## config.mk

```make
export PLATFORM = ihp-sg13g2
export DESIGN_NAME = if_fetch
export DESIGN_NICKNAME = d
export VERILOG_FILES = /design/src/rtl/if_fetch.sv
export SDC_FILE = /design/constraint.sdc
export NUM_CORES = 1
export LEC_CHECK = 0
export BUFFER_PORTS_ARGS = -buffer_cell sg13g2_buf_2
export CELL_PAD_IN_SITES_DETAIL_PLACEMENT = 2
export CELL_PAD_IN_SITES_GLOBAL_PLACEMENT = 2
export CORE_MARGIN = 24
export CORE_UTILIZATION = 33
export DETAILED_ROUTE_END_ITERATION = 8
export PLACE_DENSITY_LB_ADDON = 0.3
export SLEW_MARGIN = 20
export SYNTH_ARGS = -nofsm -noshare
export SYNTH_HDL_FRONTEND = slang
export SYNTH_SLANG_ARGS = --single-unit
```

## constraint.sdc

```tcl
create_clock -name clk -period 3.6 [get_ports clk]
set_clock_uncertainty 0.05 [all_clocks]
set_input_delay 0.36 -clock clk [delete_from_list [all_inputs] [get_ports clk]]
set_output_delay 0.36 -clock clk [all_outputs]
set_load 0.005 [all_outputs]
```

## src/rtl/if_fetch.sv

```systemverilog
// Instruction-fetch stage: owns the PC, drives the instruction-memory request, applies
// stall/redirects and emits NOP bubbles. Optional target alignment check: IF_ALIGN_CHECK_EN.
module if_fetch #(
    parameter logic [31:0] RESET_PC = 32'h0000_0000
) (
    input  logic        clk,
    input  logic        rst,
    input  logic        stall,
    input  logic        branch_taken,
    input  logic [31:0] branch_target,
    input  logic        jump,
    input  logic [31:0] jump_target,
    output logic        imem_req,
    output logic [31:0] imem_addr,
    input  logic        imem_ready,
    input  logic [31:0] imem_rdata,
    output logic [31:0] instruction,
    output logic [31:0] instru_addr_plus4,
    output logic        fetch_busy,
    output logic        addr_misalign
);

    typedef enum logic [1:0] {StBoot, StFetch, StDrain} state_e;

    state_e      state_q, state_d;
    logic [31:0] pc_q, pc_d;
    logic [31:0] pending_q, pending_d;
    logic        misalign_q, misalign_d;

    logic        redirect;
    logic        accept;
    logic [31:0] raw_target;
    logic [31:0] target;
    logic        target_odd;

    assign redirect   = branch_taken | jump;
    assign raw_target = branch_taken ? branch_target : jump_target;

`ifdef IF_ALIGN_CHECK_EN
    assign target     = {raw_target[31:2], 2'b00};
    assign target_odd = |raw_target[1:0];
`else
    assign target     = raw_target;
    assign target_odd = 1'b0;
`endif

    always_ff @(posedge clk or posedge rst) begin
        if (rst) begin
            state_q    <= StBoot;
            pc_q       <= RESET_PC;
            pending_q  <= 32'h0000_0000;
            misalign_q <= 1'b0;
        end else begin
            state_q    <= state_d;
            pc_q       <= pc_d;
            pending_q  <= pending_d;
            misalign_q <= misalign_d;
        end
    end

    always_comb begin
        state_d   = state_q;
        pc_d      = pc_q;
        pending_d = pending_q;
        accept    = 1'b0;
        case (state_q)
            StBoot: state_d = StFetch;
            StFetch: begin
                if (!stall) begin
                    if (redirect) begin
                        accept = 1'b1;
                        if (imem_ready) begin
                            pc_d = target;
                        end else begin
                            pending_d = target;
                            state_d   = StDrain;
                        end
                    end else if (imem_ready) begin
                        pc_d = pc_q + 32'd4;
                    end
                end
            end
            StDrain: begin
                // The read at the old pc finishes and is thrown away; newest redirect wins.
                if (!stall) begin
                    if (redirect) begin
                        accept    = 1'b1;
                        pending_d = target;
                    end
                    if (imem_ready) begin
                        pc_d    = redirect ? target : pending_q;
                        state_d = StFetch;
                    end
                end
            end
            default: state_d = StBoot;
        endcase
        misalign_d = misalign_q | (accept & target_odd);
    end

    always_comb begin
        imem_req          = (state_q != StBoot);
        imem_addr         = pc_q;
        instru_addr_plus4 = pc_q + 32'd4;
        fetch_busy        = (state_q != StFetch) | ~imem_ready;
        addr_misalign     = misalign_q;
        instruction       = 32'h0000_0000;
        if (state_q == StFetch && imem_ready && !stall && !redirect) begin
            instruction = imem_rdata;
        end
    end

endmodule
```

## ihp-sg13g2_excerpts/config.mk

```make
# Some lines of ihp-sg13g2/config.mk
# The design's config.mk overrides what is set with ?=.
export DONT_USE_CELLS += \
sg13g2_lgcp_1 \
sg13g2_sighold \
sg13g2_slgcp_1 \
sg13g2_dfrbp_2
export CORE_MARGIN ?= 17.5
export PLACE_DENSITY ?= 0.65
export MIN_ROUTING_LAYER    ?= Metal2
export MAX_ROUTING_LAYER    ?= Metal5
```

## ihp-sg13g2_excerpts/tech.lef

```lef
# Some lines of ihp-sg13g2/lef/sg13g2_tech.lef
LAYER Metal2
  TYPE ROUTING ;
  DIRECTION VERTICAL ;
  PITCH 0.48 ;
  WIDTH 0.20 ;
END Metal2
LAYER Metal3
  TYPE ROUTING ;
  DIRECTION HORIZONTAL ;
  PITCH 0.42 ;
  WIDTH 0.20 ;
END Metal3
LAYER Metal4
  TYPE ROUTING ;
  DIRECTION VERTICAL ;
  PITCH 0.48 ;
  WIDTH 0.20 ;
END Metal4
LAYER Metal5
  TYPE ROUTING ;
  DIRECTION HORIZONTAL ;
  PITCH 0.42 ;
  WIDTH 0.20 ;
END Metal5
# Some lines of ihp-sg13g2/lef/sg13g2_stdcell.lef
SITE CoreSite
  CLASS CORE ;
  SIZE 0.48 BY 3.78 ;
END CoreSite
```

## ihp-sg13g2_excerpts/setRC.tcl

```tcl
# Some lines of ihp-sg13g2/setRC.tcl
# Resistance in kohm and capacitance in pF, per um of wire. Final timing uses extracted values instead.
set_layer_rc -layer Metal2 -resistance 2.53519E-03 -capacitance 1.69121E-04
set_layer_rc -layer Metal3 -resistance 1.54329E-03 -capacitance 1.82832E-04
set_layer_rc -layer Metal4 -resistance 6.31424E-04 -capacitance 1.66454E-04
set_layer_rc -layer Metal5 -resistance 6.84051E-04 -capacitance 8.57431E-05
set_wire_rc -signal -resistance 2.07259E-03 -capacitance 1.73072E-04
set_wire_rc -clock -resistance 2.48603E-03 -capacitance 1.44812E-04
```

## ihp-sg13g2_excerpts/cells.lib

```liberty
/* An excerpt, not the whole library; the values are those that the flow read. Cells: for some kinds
   of gate, the type with the most instances after synthesis of the first run. It also covers part
   of the worst setup path after layout of the first run. Delay tables are given for some arcs of
   that path. The other tables are samples, cut to their first index points. Everything else is left
   out. */
/* ihp-sg13g2/lib/sg13g2_stdcell_typ_1p20V_25C.lib */
library (sg13g2_stdcell_typ_1p20V_25C) {
  delay_model : table_lookup;
  capacitive_load_unit (1,pf);
  leakage_power_unit : "1pW";
  time_unit : "1ns";
  voltage_unit : "1V";
  nom_temperature : 25;
  nom_voltage : 1.2;
  operating_conditions (sg13g2_stdcell_typ_1p20V_25C) {
    process : 1;
    temperature : 25;
    voltage : 1.2;
  }
  power_lut_template (POWER_7x7ds1) {
    variable_1 : input_transition_time;
    variable_2 : total_output_net_capacitance;
  }
  lu_table_template (TIMING_DELAY_7x7ds1) {
    variable_1 : input_net_transition;
    variable_2 : total_output_net_capacitance;
  }
  power_lut_template (passive_POWER_7x1ds1) {
    variable_1 : input_transition_time;
  }
  cell (sg13g2_a21oi_1) {
    area : 9.072;
    cell_leakage_power : 114.477;
    pin (Y) {
      direction : "output";
      function : "!((A1*A2)+B1)";
      max_capacitance : 0.3;
    }
    pin (A1) {
      direction : "input";
      capacitance : 0.00301392;
      rise_capacitance : 0.00298592;
      fall_capacitance : 0.00304192;
    }
    pin (A2) {
      direction : "input";
      capacitance : 0.00304949;
      rise_capacitance : 0.00309582;
      fall_capacitance : 0.00300316;
    }
    pin (B1) {
      direction : "input";
      capacitance : 0.00287829;
      rise_capacitance : 0.0029488;
      fall_capacitance : 0.00280779;
    }
  }
  cell (sg13g2_and2_1) {
    area : 9.072;
    cell_leakage_power : 137.61;
    pin (X) {
      direction : "output";
      function : "(A*B)";
      max_capacitance : 0.3;
      internal_power () {
        related_pin : "B";
        rise_power (POWER_7x7ds1) {
          index_1 ("0.0186, 0.0966, 0.174");
          index_2 ("0.001, 0.0234, 0.039");
          values ( \
            "0.00794628, 0.00835555, 0.00835794", \
            "0.00769558, 0.00806195, 0.00815991", \
            "0.00764991, 0.00795531, 0.00799066" \
          );
        }
      }
    }
    pin (A) {
      direction : "input";
      capacitance : 0.00254256;
      rise_capacitance : 0.00254437;
      fall_capacitance : 0.00254074;
    }
    pin (B) {
      direction : "input";
      capacitance : 0.00253612;
      rise_capacitance : 0.0025895;
      fall_capacitance : 0.00248274;
    }
  }
  cell (sg13g2_buf_2) {
    area : 9.072;
    pin (X) {
      direction : "output";
      function : "A";
      max_capacitance : 0.6;
      timing () {
        related_pin : "A";
        timing_sense : positive_unate;
        timing_type : combinational;
        cell_rise (TIMING_DELAY_7x7ds1) {
          index_1 ("0.0186, 0.0966, 0.174, 0.3294, 0.6408, 1.263, 2.5074");
          index_2 ("0.001, 0.0468, 0.078, 0.1296, 0.216, 0.36, 0.6");
          values ( \
            "0.0560683, 0.126202, 0.169967, 0.241918, 0.362315, 0.562233, 0.895548", \
            "0.0935084, 0.164723, 0.20844, 0.280341, 0.400506, 0.601202, 0.934418", \
            "0.117733, 0.190429, 0.234213, 0.306203, 0.42641, 0.626761, 0.960431", \
            "0.152792, 0.229717, 0.272788, 0.344359, 0.46425, 0.664215, 0.997503", \
            "0.200937, 0.287749, 0.330368, 0.401223, 0.520785, 0.719891, 1.05289", \
            "0.26609, 0.368462, 0.411913, 0.48229, 0.601108, 0.800279, 1.13212", \
            "0.354724, 0.48041, 0.528316, 0.600564, 0.719995, 0.917843, 1.24889" \
          );
        }
      }
    }
    pin (A) {
      direction : "input";
      capacitance : 0.00261926;
      rise_capacitance : 0.002663;
      fall_capacitance : 0.00257552;
    }
  }
  cell (sg13g2_dfrbpq_1) {
    area : 48.9888;
    cell_leakage_power : 510.516;
    pin (Q) {
      direction : "output";
      function : "IQ";
      max_capacitance : 0.3;
    }
    pin (CLK) {
      direction : "input";
      capacitance : 0.00276968;
      rise_capacitance : 0.00296935;
      fall_capacitance : 0.00253673;
      internal_power () {
        rise_power (passive_POWER_7x1ds1) {
          index_1 ("0.0186, 0.0966");
          values ( \
            "0.0110468, 0.0106605" \
          );
        }
      }
    }
    pin (D) {
      direction : "input";
      capacitance : 0.00141962;
      rise_capacitance : 0.00140953;
      fall_capacitance : 0.00142972;
    }
    pin (RESET_B) {
      direction : "input";
      capacitance : 0.00508666;
      rise_capacitance : 0.00509659;
      fall_capacitance : 0.00507838;
    }
    ff (IQ,IQN) {
      clear : "RESET_B'";
      clocked_on : "CLK";
      next_state : "D";
    }
  }
  cell (sg13g2_nand2_1) {
    area : 7.2576;
    cell_leakage_power : 81.2456;
    pin (Y) {
      direction : "output";
      function : "!(A*B)";
      max_capacitance : 0.3;
    }
    pin (A) {
      direction : "input";
      capacitance : 0.00288593;
      rise_capacitance : 0.00292764;
      fall_capacitance : 0.00284422;
    }
    pin (B) {
      direction : "input";
      capacitance : 0.00297812;
      rise_capacitance : 0.00309603;
      fall_capacitance : 0.0028602;
    }
  }
  cell (sg13g2_nor2_1) {
    area : 7.2576;
    pin (Y) {
      direction : "output";
      function : "!(A+B)";
      max_capacitance : 0.3;
      timing () {
        related_pin : "B";
        timing_sense : negative_unate;
        timing_type : combinational;
        cell_rise (TIMING_DELAY_7x7ds1) {
          index_1 ("0.0186, 0.0966, 0.174, 0.3294, 0.6408, 1.263, 2.5074");
          index_2 ("0.001, 0.0234, 0.039, 0.0648, 0.108, 0.18, 0.3");
          values ( \
            "0.0354437, 0.167884, 0.257977, 0.406183, 0.654438, 1.06774, 1.75696", \
            "0.0583183, 0.203188, 0.293381, 0.442158, 0.690831, 1.10461, 1.79402", \
            "0.0706742, 0.236449, 0.327929, 0.476635, 0.725244, 1.14, 1.82824", \
            "0.0875366, 0.294866, 0.395804, 0.54924, 0.798443, 1.21217, 1.90141", \
            "0.110238, 0.382659, 0.507416, 0.682432, 0.944948, 1.36212, 2.05097", \
            "0.139966, 0.503209, 0.664244, 0.885028, 1.19355, 1.64636, 2.34522", \
            "0.178398, 0.659607, 0.878351, 1.16965, 1.5666, 2.11326, 2.89652" \
          );
        }
      }
    }
    pin (A) {
      direction : "input";
      capacitance : 0.00304068;
      rise_capacitance : 0.00301218;
      fall_capacitance : 0.00306918;
    }
    pin (B) {
      direction : "input";
      capacitance : 0.00291906;
      rise_capacitance : 0.00299277;
      fall_capacitance : 0.00284534;
    }
  }
  cell (sg13g2_o21ai_1) {
    area : 9.072;
    cell_leakage_power : 126.64;
    pin (Y) {
      direction : "output";
      function : "!((A1+A2)*B1)";
      max_capacitance : 0.3;
    }
    pin (A1) {
      direction : "input";
      capacitance : 0.00337155;
      rise_capacitance : 0.00346418;
      fall_capacitance : 0.00327892;
    }
    pin (A2) {
      direction : "input";
      capacitance : 0.0033406;
      rise_capacitance : 0.00352754;
      fall_capacitance : 0.00315366;
    }
    pin (B1) {
      direction : "input";
      capacitance : 0.00320963;
      rise_capacitance : 0.00329962;
      fall_capacitance : 0.00311964;
    }
  }
}
```

======== Use of the excerpt's cells after synthesis of the first run ========
instances and area
  cell                           count  area (um^2)
  and2_1                         80     725.8
  dfrbpq_1                       66     3,233.3
  o21ai_1                        64     580.6
  nand2_1                        59     428.2
  a21oi_1                        49     444.5
  nor2_1                         16     116.1
  buf_2                          7      63.5
  types not in the excerpt (28)  245    2,863.1
  all cells                      586    8,455.1

======== Worst setup path after layout of the first run, arc by arc ========
Loads are pin plus wire capacitance. Wire resistance can move a delay away from a plain table lookup.
launch
  path kind ............................... reg-to-output
  launch clock arrival .................... 0.2981 ns
arc by arc
  cell      pins    edge in and out  input wire delay (ns)  slew at the input (ns)  load capacitance (pF)  cell delay (ns)
  dfrbpq_1  CLK->Q  rise->rise       0.0000                 0.0282                  0.0365                 0.2623
  nand3_1   A->Y    rise->fall       0.0004                 0.1531                  0.0528                 0.4194
  nor3_1    A->Y    fall->rise       0.0019                 0.4470                  0.0154                 0.3025
  nand4_1   C->Y    rise->fall       0.0002                 0.2536                  0.0359                 0.4375
  nor2_1    B->Y    fall->rise       0.0011                 0.4192                  0.0067                 0.1517
  xor2_1    B->X    rise->rise       0.0001                 0.1292                  0.0052                 0.1393
  buf_2     A->X    rise->rise       0.0001                 0.0821                  0.0081                 0.0976
at the end point
  data arrival time ....................... 2.1123 ns
  required time ........................... 3.1900 ns
  slack ................................... 1.0777 ns

==> impl_results.md, run 1 <==
- Status: finished, violations left
- Failing checks: max-fanout violations
- CP Capture Type: output port
- Core ar.: 0.02477 mm^2
- Worst IR Drop VDD: 5.501 mV
- I/O pin total: approximately 200
- Peak Freq: about 400 MHz
- Flop-to-flop setup slack: 1.58 ns
- Slew margin rel.: 79.98%
- Hold Crit Class: register to register
- Die H: ~210 um
- Reg-to-Reg Start: imem_addr[2]
- Endpoints failing setup: 0
- Antenna violations before repair: 0
- GR Util All Layers: 9.151%
- Synth unique cells: 35
- Clock Sinks: 66
- Area post-placement: 0.01000 mm^2
- Seq/Total Area, Yosys: 38.24%
- Residual DRC count: 0
- End of the worst register-to-register path: imem_addr[23]
- Starting density of the core: 34.13%
- Tap cells: 0
- Commonest non-fill, non-tap cell in the layout: buf_2
- Worst hold stages: 2
- Commonest non-fill, non-tap cells in the layout: buf_2, and2_1, dfrbpq_1
- Die area: 0.04329 mm^2
- Metal4 WL: approximately 480 um
- Top FF cell, synth: dfrbpq_1
- Final Cell Area: between 0.01 and 0.015 mm^2
- Setup TNS Final: 0 ns
- CTS root buf: buf_8
- WL final: 30,130 um
- Inserted Clock Buffers: 17
- # fillers: 1,708
- Largest net degree at the start of global routing: 17
- # rows: 41
- Max-fanout violation count: 1
- Cts hold-fix bufs: 0
- First-pass GRT wire length: 43,570 um
- Syn Nets: 688
- Worst-Skew Late Latency: 0.30 ns
- Setup repair bufs after CTS: 0
- Clock Pin Slew Worst Setup and Hold Paths: 0.03 ns
- Number of I/O port buffers: around 200
- Gr ovfl total: 0
- Cell area after synthesis: 0.008455 mm^2
- HPWL after DPL: between 20,000 and 25,000 um
- Crit path max fanout: 8
- Reg2Reg Depth: 5
- CTS Buffer Depth: 2
- Wl on Metal2: approximately 15,000 um
- Fin. Hold Viols: 0
- Post-route minimum period: approximately 2.5 ns
- Multi-input gate area: 0.004453 mm^2
- Via density: between 6 and 7
- Final hold slack: about 0.23 ns
- CTS tree: built
- CTS H-Tree Depth: 4
- Number of diodes: 0
- Worst Path Required: ~3.2 ns
- Number of max-cap violations: 0
- Fin worst setup slack: 1.078 ns
- Die width: roughly 210 um
- ANT nets after route: 0
- Routed vias: 5,055
- Pwr dens: just over 300 mW/mm^2
- Routability congestion estimate: 0.6432
- DRT iter0 DRCs: 274
- Hold endpoint: pending_q[2]
- Critical path class: register to output port
- Metal3 wire length: about 14,000 um
- Worst slack, placed: about 1.4 ns
- Worst Path Arrival: 2.11 ns
- Hold Startpoint: pending_q[2]
- Startpoint class of the critical path: register
- Final period util: 70.06%
- Yosys reg bits: 66
- Layout area overhead: 28.09%
- CTS resizes: 0
- Least-Margin Pin Slew: roughly 0.50 ns
- Mean Syn Cell Area: 14.43 um^2
- Storage cell area: 0.003233 mm^2
- Leakage: a little over 900 nW
- Nets@finish: between 900 and 1,000
- Share of layout cells above drive strength 1: 27.37%
- Pre-antenna DRT Iters: 6
- RSZ-0062 raised after global routing: false
- WL/cell: roughly 37 um
- Synth warnings: 1
- Cell count after synthesis: 586
- Vias in the first global route: 5,449
- Slew Viols, Final: 0
## report_power, final
part | switching, mW | total [mW] | internal, mW
Clock | 0.299 | 0.976 | 0.676
Combinational | 0.395 | 0.767 | 0.373
Sequential | 0.198 | 1.57 | 1.37
Total | 0.891 | 3.32 | 2.42
## critical path, stage by stage, from the launching register on
cell and delay [ns]:
dfrbpq_1 0.26, nand3_1 0.42, nor3_1 0.30, nand4_1 0.44, nor2_1 0.15, xor2_1 0.14, buf_2 0.10
## layout make-up
class	instances	share of cell area (%)
multi-input cells	441	41.11
flip-flops and latches	66	29.85
repair buffers	258	20.64
clock buffers	17	6.919
clock inverters	14	0.7036
inverters	14	0.7036
tie cells	1	0.06701
## routing by layer
layer   part of all wire [%]  track usage, %
Metal3                    47           14.96
Metal4                   1.6               0
Metal2                    51           22.43
Metal5                     0               0
## through the flow
stage	power, mW	instances	utilization (%)
2_1_floorplan	1.987	586	-
3_3_place_gp	2.309	780	40.39
3_5_place_dp	2.355	780	40.39
4_1_cts	3.342	811	43.72
5_1_grt	3.481	811	43.72
6_report	3.316	811	43.72
## cell usage after synthesis (all sizes together), types with 9 or more instances
master  count  area (um^2)
and2       80        725.8
dfrbpq     66         3233
buf        64        685.8
o21ai      64        580.6
nand2      60        439.1
a21oi      49        444.5
a221oi     29        420.9
nand3      28        254.0
nand4      16        174.2
nor2       16        116.1
xnor2      15        217.7
a21o       14        177.8
inv        14        76.20
xor2       14        203.2
nor4        9        119.8
## flip-flops by register name, summed over array words and instances (netlist names)
register / count
pending_q: 32
state_q: 2
imem_addr: 32
## worst max-delay path by stage
stage	start	end	depth (start not counted)
finish	imem_addr[2]	instru_addr_plus4[23]	6
global route	imem_addr[7]	instru_addr_plus4[31]	6
CTS	imem_addr[2]	instru_addr_plus4[23]	6
detailed placement	imem_addr[7]	instru_addr_plus4[31]	6
global placement	imem_addr[7]	instru_addr_plus4[31]	6
floorplan	rst	imem_addr[0]	1
## logic make-up (layout without fill, tap and decap cells)
| group | count (synthesis) | in the layout | share of synthesized area (%) |
|---|---|---|---|
| xor gates and xnor gates | 29 | 29 | 4.979 |
| AOI/OAI and AO/OA | 157 | 157 | 19.33 |
| muxes | 7 | 7 | 1.502 |
| buffers and inverters | 78 | 303 | 9.013 |
| and+or+nand+nor | 248 | 248 | 26.85 |
| DFF | 66 | 66 | 38.24 |
| other | 1 | 1 | 0.08584 |
Note: power is estimated with default switching activity, not from simulation.
==> inputs of run 2 (changes only) <==
CORE_UTILIZATION = 31   (was 33)
clock period = 2.6 ns   (was 3.6 ns; I/O delays follow)
==> run 2 against run 1 <==
First-iteration DRC count down 30%. Non-clock buffer count is 4 higher. Critical endpoint unchanged. The flow still finishes with violations (max-fanout violations). Sequential share of layout area fell by 0.075 points. Sequential power is 39% higher. Critical path depth rose by 1. Global-route usage fell by 0.50 points.
==> impl_results.md, run 2 (synthesized netlist as in run 1, its figures left out) <==
- Multi-input gate area: 0.004453 mm^2
- Worst IR Drop VDD: around 9.4 mV
- Largest net degree at the start of global routing: 17
- Worst-Skew Late Latency: 0.30 ns
- Post-route minimum period: about 2.3 ns
- Share of layout cells above drive strength 1: 27.12%
- Setup TNS Final: 0 ns
- Hold Startpoint: jump_target[26]
- Critical Path, Cell by Cell: nand3_1, buf_1, nor3_1, nand4_1, nor2_1, xor2_1, buf_2
- Cts hold-fix bufs: 0
- Gr ovfl total: 0
- Wl on Metal2: 15,220 um
- ANT nets after route: 0
- Final period util: 88.27%
- Clock Pin Slew Worst Setup and Hold Paths: 0.03 ns
- Endpoints failing setup: 0
- Layout Cells excl Fill: between 800 and 900
- Pwr dens: between 400 and 500 mW/mm^2
- Worst Path Required: 2.29 ns
- Tap cells: 0
- Routability congestion estimate: 0.6310
- WL final: between 20,000 and 30,000 um
- CTS Buffer Depth: 2
- Slew margin rel.: 80.74%
- Worst hold stages: 3
- Status: finished, violations left
- Fin. Hold Viols: 0
- GR Util All Layers: 8.650%
- Antenna violations before repair: 0
- I/O pin total: 201
- Failing checks: max-fanout violations
- Metal4 WL: between 150 and 200 um
- Least-Margin Pin Slew: 0.4828 ns
- Hold endpoint: pending_q[26]
- Commonest non-fill, non-tap cells in the layout: buf_2, and2_1, dfrbpq_1
- Startpoint class of the critical path: register
- DRT iter0 DRCs: around 190
- CTS root buf: buf_8
- RSZ-0062 raised after global routing: false
- Die H: 213.2 um
- Peak Freq: 435.7 MHz
- End of the worst register-to-register path: imem_addr[23]
- Pre-antenna DRT Iters: 4
- Number of I/O port buffers: about 200
- Crit path max fanout: 8
- Max-fanout violation count: 1
- Inserted Clock Buffers: 17
- Vias in the first global route: 5,625
- Storage cell area: approximately 0.0032 mm^2
- Layout area overhead: 28.41%
- CTS tree: built
- # fillers: 1,885
- WP buf/inv: 2
- Die area: 0.04543 mm^2
- HPWL after DPL: approximately 25,000 um
- Worst Path Arrival: 1.98 ns
- Setup repair bufs after CTS: 0
- First-pass GRT wire length: 43,520 um
- Leakage: about 1000 nW
- CTS H-Tree Depth: 4
- WL/cell: 36.70 um
- Core ar.: about 0.027 mm^2
- Via density: a little over 6
- Flop-to-flop setup slack: 0.78 ns
- Largest stage delay on the critical path: roughly 0.46 ns
- Routed vias: 5,036
- Placed Cells: 784
- Reg2Reg Depth: 6
- CTS resizes: 0
- Nets@finish: ~910
- Residual DRC count: 0
- Critical-path top delay cell: nand4_1
- Starting density of the core: 31.50%
- Commonest non-fill, non-tap cell in the layout: buf_2
- # rows: 43
- CP Capture Type: output port
- Clock Sinks: 66
- Reg-to-Reg Start: imem_addr[2]
- Number of max-cap violations: 0
- Top delay family on crit path: simple AND/OR/NAND/NOR gates
- Slew Viols, Final: 0
- Hold Crit Class: input port to register
- Number of diodes: 0
- Critical path class: register to output port
- Metal3 wire length: ~15,000 um
- Die width: 213.2 um
run 2: worst min-delay path: stages:
cell and delay [ns]:
buf_2 0.06, a21oi_1 0.08, o21ai_1 0.05
run 2: how the worst max path moves through the flow:
| stage | start | endpoint | cells after the start |
|---|---|---|---|
| floorplan | rst | imem_addr[0] | 1 |
| global placement | imem_addr[2] | instru_addr_plus4[23] | 7 |
| detailed placement | imem_addr[12] | instru_addr_plus4[23] | 6 |
| CTS | imem_addr[12] | instru_addr_plus4[23] | 6 |
| global route | imem_addr[2] | instru_addr_plus4[23] | 7 |
| finish | imem_addr[2] | instru_addr_plus4[23] | 7 |
run 2: metrics by stage:
stage          instance area [um^2]  hold slack [ns]  power (mW)  utilization, %  setup slack [ns]
6_report                      10860           0.1356       4.601           40.45            0.3050
5_1_grt                       10860           0.1133       4.824           40.45            0.1372
4_1_cts                       10860           0.1264       4.632           40.45            0.3020
3_5_place_dp                  10030           0.2289       3.277           37.38            0.6637
3_3_place_gp                  10030           0.2227       3.227           37.38            0.7171
2_1_floorplan                  8455           0.2126       2.752               -            0.9278
run 2: area by class of cell:
class	instances	area share, %
clock buffers	17	6.902
clock inverters	14	0.7019
inverters	14	0.7019
multi-input cells	441	41.01
flip-flops and latches	66	29.78
tie cells	1	0.06684
repair buffers	262	20.84
run 2: metal layers:
metal	part of all wire, %	vias up	GRT usage [%]
Metal2	51	2436	20.29
Metal5	0	-	0
Metal4	0.58	2	0
Metal1	-	2536	-
Metal3	49	62	14.87
run 2: power breakdown:
part	internal [mW]	switching (mW)	total (mW)
logic	0.517	0.565	1.08
clock network	0.936	0.404	1.34
registers	1.90	0.275	2.18
